### src/rtl/pipeline_hazard_ctrl.sv
// pipeline_hazard_ctrl
// Stall/flush sequencer for the 5-stage pipeline: load-use hazards,
// taken-branch/jump redirects, multi-cycle MUL/DIV occupancy of EX and
// data-memory wait states. Enables and flushes are combinational.
//
// Optional build: define PIPE_HAZARD_PERF_EN to add the perf_stall_cnt and
// perf_flush_cnt ports and their counters.
//
// state | meaning
// ------+-----------------------------------------------------------
// IDLE  | no MUL/DIV in flight; a MUL/DIV in EX with L>1 launches here
// BUSY  | MUL/DIV occupying EX; cnt counts remaining busy cycles
// DONE  | final EX cycle; EX/MEM captures the result, no relaunch

module pipeline_hazard_ctrl #(
    parameter int MUL_CYCLES = 4,
    parameter int DIV_CYCLES = 33,
    parameter int CNT_W      = 6
) (
    input  logic       clk,
    input  logic       sync_rst,
    input  logic [4:0] id_rs1,
    input  logic [4:0] id_rs2,
    input  logic       id_use_rs1,
    input  logic       id_use_rs2,
    input  logic [4:0] ex_rd,
    input  logic       ex_is_load,
    input  logic       ex_is_mul,
    input  logic       ex_is_div,
    input  logic       ex_redirect,
    input  logic       dmem_wait,
    output logic       pc_en,
    output logic       if_id_en,
    output logic       id_ex_en,
    output logic       ex_mem_en,
    output logic       mem_wb_en,
    output logic       if_id_flush,
    output logic       id_ex_flush,
    output logic       ex_mem_flush,
    output logic       md_start,
    output logic       md_busy
`ifdef PIPE_HAZARD_PERF_EN
    ,
    output logic [31:0] perf_stall_cnt,
    output logic [31:0] perf_flush_cnt
`endif
);

    typedef enum logic [1:0] {IDLE, BUSY, DONE} state_t;

    localparam logic [CNT_W-1:0] MUL_L = CNT_W'(MUL_CYCLES);
    localparam logic [CNT_W-1:0] DIV_L = CNT_W'(DIV_CYCLES);

    state_t           state;
    logic [CNT_W-1:0] cnt;
    logic [CNT_W-1:0] lat;
    logic             md_launch;
    logic             load_use;

    // Latency selection, launch condition and load-use detection (x0 never hazards)
    always_comb begin
        lat       = ex_is_mul ? MUL_L : DIV_L;
        md_launch = (state == IDLE) && (ex_is_mul || ex_is_div) && (lat > CNT_W'(1));
        load_use  = ex_is_load && (ex_rd != 5'd0) &&
                    ((id_use_rs1 && (id_rs1 == ex_rd)) ||
                     (id_use_rs2 && (id_rs2 == ex_rd)));
    end

    // Priority-ordered enable/flush generation
    always_comb begin
        pc_en        = 1'b1;
        if_id_en     = 1'b1;
        id_ex_en     = 1'b1;
        ex_mem_en    = 1'b1;
        mem_wb_en    = 1'b1;
        if_id_flush  = 1'b0;
        id_ex_flush  = 1'b0;
        ex_mem_flush = 1'b0;
        md_start     = 1'b0;
        md_busy      = (state == BUSY) && !sync_rst;
        if (sync_rst) begin
            if_id_flush  = 1'b1;
            id_ex_flush  = 1'b1;
            ex_mem_flush = 1'b1;
        end else if (dmem_wait) begin
            pc_en     = 1'b0;
            if_id_en  = 1'b0;
            id_ex_en  = 1'b0;
            ex_mem_en = 1'b0;
            mem_wb_en = 1'b0;
        end else if ((state == BUSY) || md_launch) begin
            // EX is occupied: freeze the front end, push a bubble into MEM
            pc_en        = 1'b0;
            if_id_en     = 1'b0;
            id_ex_en     = 1'b0;
            ex_mem_flush = 1'b1;
            md_start     = md_launch;
        end else if (ex_redirect) begin
            if_id_flush = 1'b1;
            id_ex_flush = 1'b1;
        end else if (load_use) begin
            pc_en       = 1'b0;
            if_id_en    = 1'b0;
            id_ex_flush = 1'b1;
        end
    end

    // MUL/DIV occupancy FSM and down-counter; dmem_wait freezes everything
    always_ff @(posedge clk) begin
        if (sync_rst) begin
            state <= IDLE;
            cnt   <= '0;
        end else if (!dmem_wait) begin
            case (state)
                IDLE: begin
                    if (md_launch) begin
                        cnt   <= lat - CNT_W'(2);
                        state <= (lat == CNT_W'(2)) ? DONE : BUSY;
                    end
                end
                BUSY: begin
                    if (cnt != '0) begin
                        cnt <= cnt - CNT_W'(1);
                    end
                    // cnt==0 cannot occur in BUSY; treat it as the last cycle anyway
                    if (cnt <= CNT_W'(1)) begin
                        state <= DONE;
                    end
                end
                DONE:    state <= IDLE;
                default: state <= IDLE;
            endcase
        end
    end

`ifdef PIPE_HAZARD_PERF_EN
    // Stall cycles and honoured redirects; if_id_flush outside reset only comes from a redirect
    always_ff @(posedge clk) begin
        if (sync_rst) begin
            perf_stall_cnt <= '0;
            perf_flush_cnt <= '0;
        end else begin
            if (!pc_en) begin
                perf_stall_cnt <= perf_stall_cnt + 32'd1;
            end
            if (if_id_flush) begin
                perf_flush_cnt <= perf_flush_cnt + 32'd1;
            end
        end
    end
`endif

endmodule

### config.mk
export PLATFORM = asap7
export DESIGN_NAME = pipeline_hazard_ctrl
export DESIGN_NICKNAME = d
export VERILOG_FILES = /design/src/rtl/pipeline_hazard_ctrl.sv
export SDC_FILE = /design/constraint.sdc
export NUM_CORES = 1
export LEC_CHECK = 0
export BUFFER_PORTS_ARGS = -buffer_cell BUFx2_ASAP7_75t_R
export CAP_MARGIN = 20
export CORE_MARGIN = 1
export CORE_UTILIZATION = 40
export CORNER = WC
export CTS_CLUSTER_DIAMETER = 5
export CTS_CLUSTER_SIZE = 20
export DETAILED_ROUTE_END_ITERATION = 16
export PLACE_DENSITY_LB_ADDON = 0.25
export SLEW_MARGIN = 15
export SYNTH_ARGS = -nofsm -noshare
export SYNTH_HDL_FRONTEND = slang
export SYNTH_SLANG_ARGS = --single-unit
### constraint.sdc
# times in ps, capacitances in fF
create_clock -name clk -period 340 [get_ports clk]
set_clock_uncertainty 5 [all_clocks]
set_input_delay 51 -clock clk [delete_from_list [all_inputs] [get_ports clk]]
set_output_delay 51 -clock clk [all_outputs]
set_load 0.5 [all_outputs]
==> impl_metrics.yaml, run 1 <==
status:
  outcome: "complete, but fails checks"
  violations: "setup timing"
clock_network:
  cts_tree: "built"
  cts.sinks: 8
  htree_levels: 1
  ctsHoldBuffers: 0
  cts_root_buf: "BUFx2"
  clk_pin_slew_ps: 25
  clock_latency_ps: 55
  cts_max_path_buffers: 2
  cts_buffers: 3
worst_setup_path:
  arrival_ps: 314
  start_kind: "register"
  crit_fanout: 3
  crit_top_cell: "BUFx3"
  max_stage_delay_ps: 88
  rrSetupSlack_ps: 9
  crit_chain: "INVx2, BUFx3, OR4x2, NOR2x1, BUFx3"
  worstPathRequired_ps: 284
  slowest_stage: "DFFHQNx1"
  end_kind: "output port"
  crit_type: "register to output port"
logic_synthesis:
  ys_ff_latch: 8
  netlist_area_sq_um: 12.4
  yosysMostFrequentCell: "XNOR2x2"
  synth_area_leaders: "DFFHQNx1 (19%), XNOR2x2 (13%), AND4x1 (6.6%)"
  synth_seq_area_share: 0.188
  yosys_warnings: 1
  avgSynthCellArea_sq_um: 0.126
  synth_nets: 122
  synth.distinct_cells: 30
  ys_async_sr_fraction: 0
  yosys.area.top_type: "DFFHQNx1"
  synthTopCellsByCount: "XNOR2x2 (10), AND4x1 (8), DFFHQNx1 (8), INVx1 (7)"
  synthCells: 98
  synth_ff_type: "DFFHQNx1"
  synth_top_area_frac: 0.188
global_route:
  use_m2: 0.108
  busiest_layer: "M3"
  grt_use_m3: 0.128
  grt_use_m4: 0.0257
  grt_pass1_wl_um: 445
  grt_max_degree: 11
  grtUsageTotal: 0.0582
  grt_pass1_vias: 1106
  overflow: 0
detailed_routing:
  drcViolationCount: 0
  vias: 1063
  wl_um: 263
  ant_nets: 0
  dr.pass1.iters: 3
  viasPerCell: 5.81
  drtIter0Drc: 5
  avgRoutedWirePerCell_um: 1.44
placement:
  placed_area_sq_um: 16.1
  pre_cts_ws_ps: 1.97
  dp_cells: 174
  gp_congestion: 0.502
  dp_hpwl_um: 226
  numPortBuffers: 33
floorplan:
  core_area_sq_um: 29.7
  start_util: 0.416
  io_pins: 34
  dieArea_sq_um: 57.2
  die_y_um: 7.56
  row_count: 20
  dieWidth_um: 7.56
timing:
  grt_setup_unrepaired: "true"
  min_period_ps: 370
  hold_viol_final: 0
  slew_headroom: 0.765
  setup-tns-final_ps: -113
  setup_viol: 6
  max_freq_mhz: 2700
  fin_ws_ps: -30.5
  min_period_over_period: 1.09
  maxSlewViolCount: 0
  worst_pin_slew_ps: 75.2
pwr:
  powerDensity_nw_per_um2: 4920
  vdd_drop_max_mv: 2.57
  p_leak_nw: 198
layout:
  area_growth_pct: 38.2
  fin_util: 0.575
  drive_gt1_frac: 0.615
  n_fill_cell: 161
  antenna_cells: 0
  stdcell_count: 183
  nets: 169
  final_cell_area_sq_um: 17.1
hold_path:
  hp-class: "input pin to register"
job:
  cap_violations: 0
==> worst max-delay path: cells and delay by family (launching register included) <==
kind | cells | cell delay, ps
buf+inv | 3 | 78
simple gates | 2 | 92
flops | 1 | 88
==> path summary, 6_finish.rpt <==
path | start | endpoint | cells past startpoint
max | state[1] | md_start | 5
min | sync_rst | state[0] | 2
max reg2reg | state[0] | cnt[0] | 5
min reg2reg | cnt[5] | cnt[5] | 2
==> flip-flops by register name, summed over array words and instances, names as in the netlist <==
name,flops
cnt,6
state,2
==> cells in the final DEF (no fill, tap or decap), types with 7 or more instances in the layout <==
cell      Yosys  layout
AND4x1        8       8
BUFx2         6      44
XNOR2x2      10      10
DFFHQNx1      8       8
INVx1         7       7
BUFx3         2       8
==> through the flow <==
step	total power, mW	hold slack [ps]
after floorplan	0.0572	66.4
after global placement	0.0665	81.3
after detailed placement	0.0668	82.0
after CTS	0.0825	18.2
after global routing	0.0871	18.6
final	0.0842	17.7
==> power breakdown <==
group	internal, mW	switching, mW	total, mW
Combinational	0.0242	0.0184	0.0428
Clock	0.00702	0.00756	0.0146
Sequential	0.0249	0.00189	0.0268
Total	0.0561	0.0279	0.0842
==> per-layer routing <==
layer  wire length, um  part of all wire
M2                  88              0.33
M3                 135              0.51
M4                  21             0.080
M5                  18             0.068
M6                   0                 0
M7                   0                 0
==> cell families after synthesis <==
kind of cell           synth area share
flip-flops                        0.188
AND/OR/NAND/NOR                   0.263
AO/OA/AOI/OAI                     0.323
XOR/XNOR                          0.130
buffers and inverters            0.0966
==> timing repair <==
| action | 4_1_cts | 5_1_grt |
|---|---|---|
| setup buffers | 5 | 1 |
| endpoints found under the setup margin | 8 | 12 |
| pin swaps | 4 | 4 |
| gates resized for setup | 3 | 12 |
==> cell type report <==
class                      count  area (sq um)  area share
multi-input combinational     72          8.97       0.524
tap                           40          1.17      0.0682
clock buffer                   3         0.219      0.0128
inverter                       9         0.437      0.0256
timing repair buffer          51          3.98       0.233
sequential                     8          2.33       0.136
Note: power is estimated with default switching activity, not from simulation.
==> run 2, diff against run 1 <==
--- a/config.mk
+++ b/config.mk
@@ -14,6 +14,7 @@
 export CTS_CLUSTER_SIZE = 20
 export DETAILED_ROUTE_END_ITERATION = 16
 export PLACE_DENSITY_LB_ADDON = 0.25
+export SKIP_CTS_REPAIR_TIMING = 1
 export SLEW_MARGIN = 15
 export SYNTH_ARGS = -nofsm -noshare
 export SYNTH_HDL_FRONTEND = slang
==> impl_metrics.yaml, run 2 (same netlist as run 1, synthesis figures left out) <==
worst_setup_path:
  crit_chain: "AO21x2, AO21x1, AO31x2, BUFx3"
  crit_fanout: 5
  arrival_ps: 318
  worstPathRequired_ps: 284
  crit_family: "compound AO/OA/AOI/OAI gates"
  rrSetupSlack_ps: -32
  start_kind: "register"
  slowest_stage: "DFFHQNx1"
  critPathBufInv: 1
  end_kind: "output port"
  max_stage_delay_ps: 106
  crit_type: "register to output port"
detailed_routing:
  avgRoutedWirePerCell_um: 1.42
  drtIter0Drc: 0
  ant_nets: 0
  viasPerCell: 6.00
  vias: 1134
  dr.pass1.iters: 1
  wl_um: 269
  drcViolationCount: 0
pwr:
  power_frac_seq: 0.317
  vdd_drop_max_mv: 2.52
  fin_total_pwr_uw: 85.0
  p_comb_frac: 0.510
  powerDensity_nw_per_um2: 4890
  p_int_uw: 56.4
  pwr-share-clk: 0.173
  p_leak_nw: 200
  p_sw_frac: 0.333
  net-switching-power_uw: 28.3
global_route:
  overflow: 0
  grt_max_degree: 13
  grt_pass1_wl_um: 433
  grt_pass1_vias: 1056
  grtUsageTotal: 0.0568
floorplan:
  core_area_sq_um: 29.7
  start_util: 0.416
  dieArea_sq_um: 57.2
  row_count: 20
  io_pins: 34
  die_y_um: 7.56
  dieWidth_um: 7.56
clock_network:
  cts_root_buf: "BUFx2"
  cts_tree: "built"
  cts_max_path_buffers: 2
  htree_levels: 1
  cts.sinks: 8
  cts_buffers: 3
  clock_latency_ps: 56
  clk_pin_slew_ps: 25
timing:
  max_freq_mhz: 2680
  grt_setup_unrepaired: "true"
  maxSlewViolCount: 0
  slew_headroom: 0.755
  min_period_over_period: 1.10
  worst_pin_slew_ps: 78.5
  fin_ws_ps: -33.8
  hold_viol_final: 0
  min_period_ps: 374
  setup_viol: 12
  hold_ws_ps: 17.6
layout:
  top_regs: "cnt (6), state (2)"
  final_common_cell: "BUFx2"
  area_growth_pct: 40.3
  mostFrequentLayoutCells: "BUFx2 (54), XNOR2x2 (10), AND4x1 (8), DFFHQNx1 (8), INVx1 (7)"
  top_register: "cnt"
  drive_gt1_frac: 0.631
  nets: 175
  antenna_cells: 0
  largest_reg_flops: 6
placement:
  gp_congestion: 0.502
  dp_hpwl_um: 226
  numPortBuffers: 33
status:
  outcome: "complete, but fails checks"
  violations: "setup timing"
hold_path:
  hp-class: "input pin to register"
job:
  cap_violations: 0
-- run 2: path summary, 6_finish.rpt --
kind	startpoint	cells past startpoint	to
max	state[0]	4	id_ex_flush
min	sync_rst	2	state[0]
max reg2reg	state[0]	6	cnt[0]
min reg2reg	cnt[5]	2	cnt[5]
-- run 2: worst reg2reg max path, delay by kind of cell (launching register included) --
kind                   cells  stage delay (ps)
AOI/OAI and AO/OA          1               54
buffers and inverters      3              103
and+or+nand+nor            2               99
DFF                        1              106
-- run 2: metal layers --
layer	track usage	vias to the layer above	wire length, um
M1	-	459	-
M2	0.109	585	95
M3	0.119	65	137
M4	0.0278	25	21
M5	0.0211	0	14
M6	0	0	0
M7	0	-	0
-- run 2: layout make-up --
class | count | area (sq um)
inverters | 9 | 0.437
fillers | 163 | 12.4
flip-flops and latches | 8 | 2.33
well taps | 40 | 1.17
clock buffers | 3 | 0.219
multi-input cells | 72 | 8.97
repair buffers | 57 | 4.24
-- run 2: power by group through the flow --
stage	Combinational, mW	Sequential (mW)	Clock (mW)
final	0.0433	0.0269	0.0147
after global routing	0.0453	0.0270	0.0156
after CTS	0.0394	0.0269	0.0147
after detailed placement	0.0393	0.0276	0
after global placement	0.0389	0.0276	0
after floorplan	0.0295	0.0276	0
-- run 2: stage by stage --
step	cell area (sq um)	setup slack (ps)	setup TNS, ps	utilization	cells
3_3_place_gp	16.1	5.96	0	0.540	174
5_1_grt	17.4	-44.9	-342	0.584	189
4_1_cts	16.3	-49.0	-237	0.548	177
2_1_floorplan	12.4	1.76	0	-	98
3_5_place_dp	16.1	1.97	0	0.540	174
6_report	17.4	-33.8	-195	0.584	189
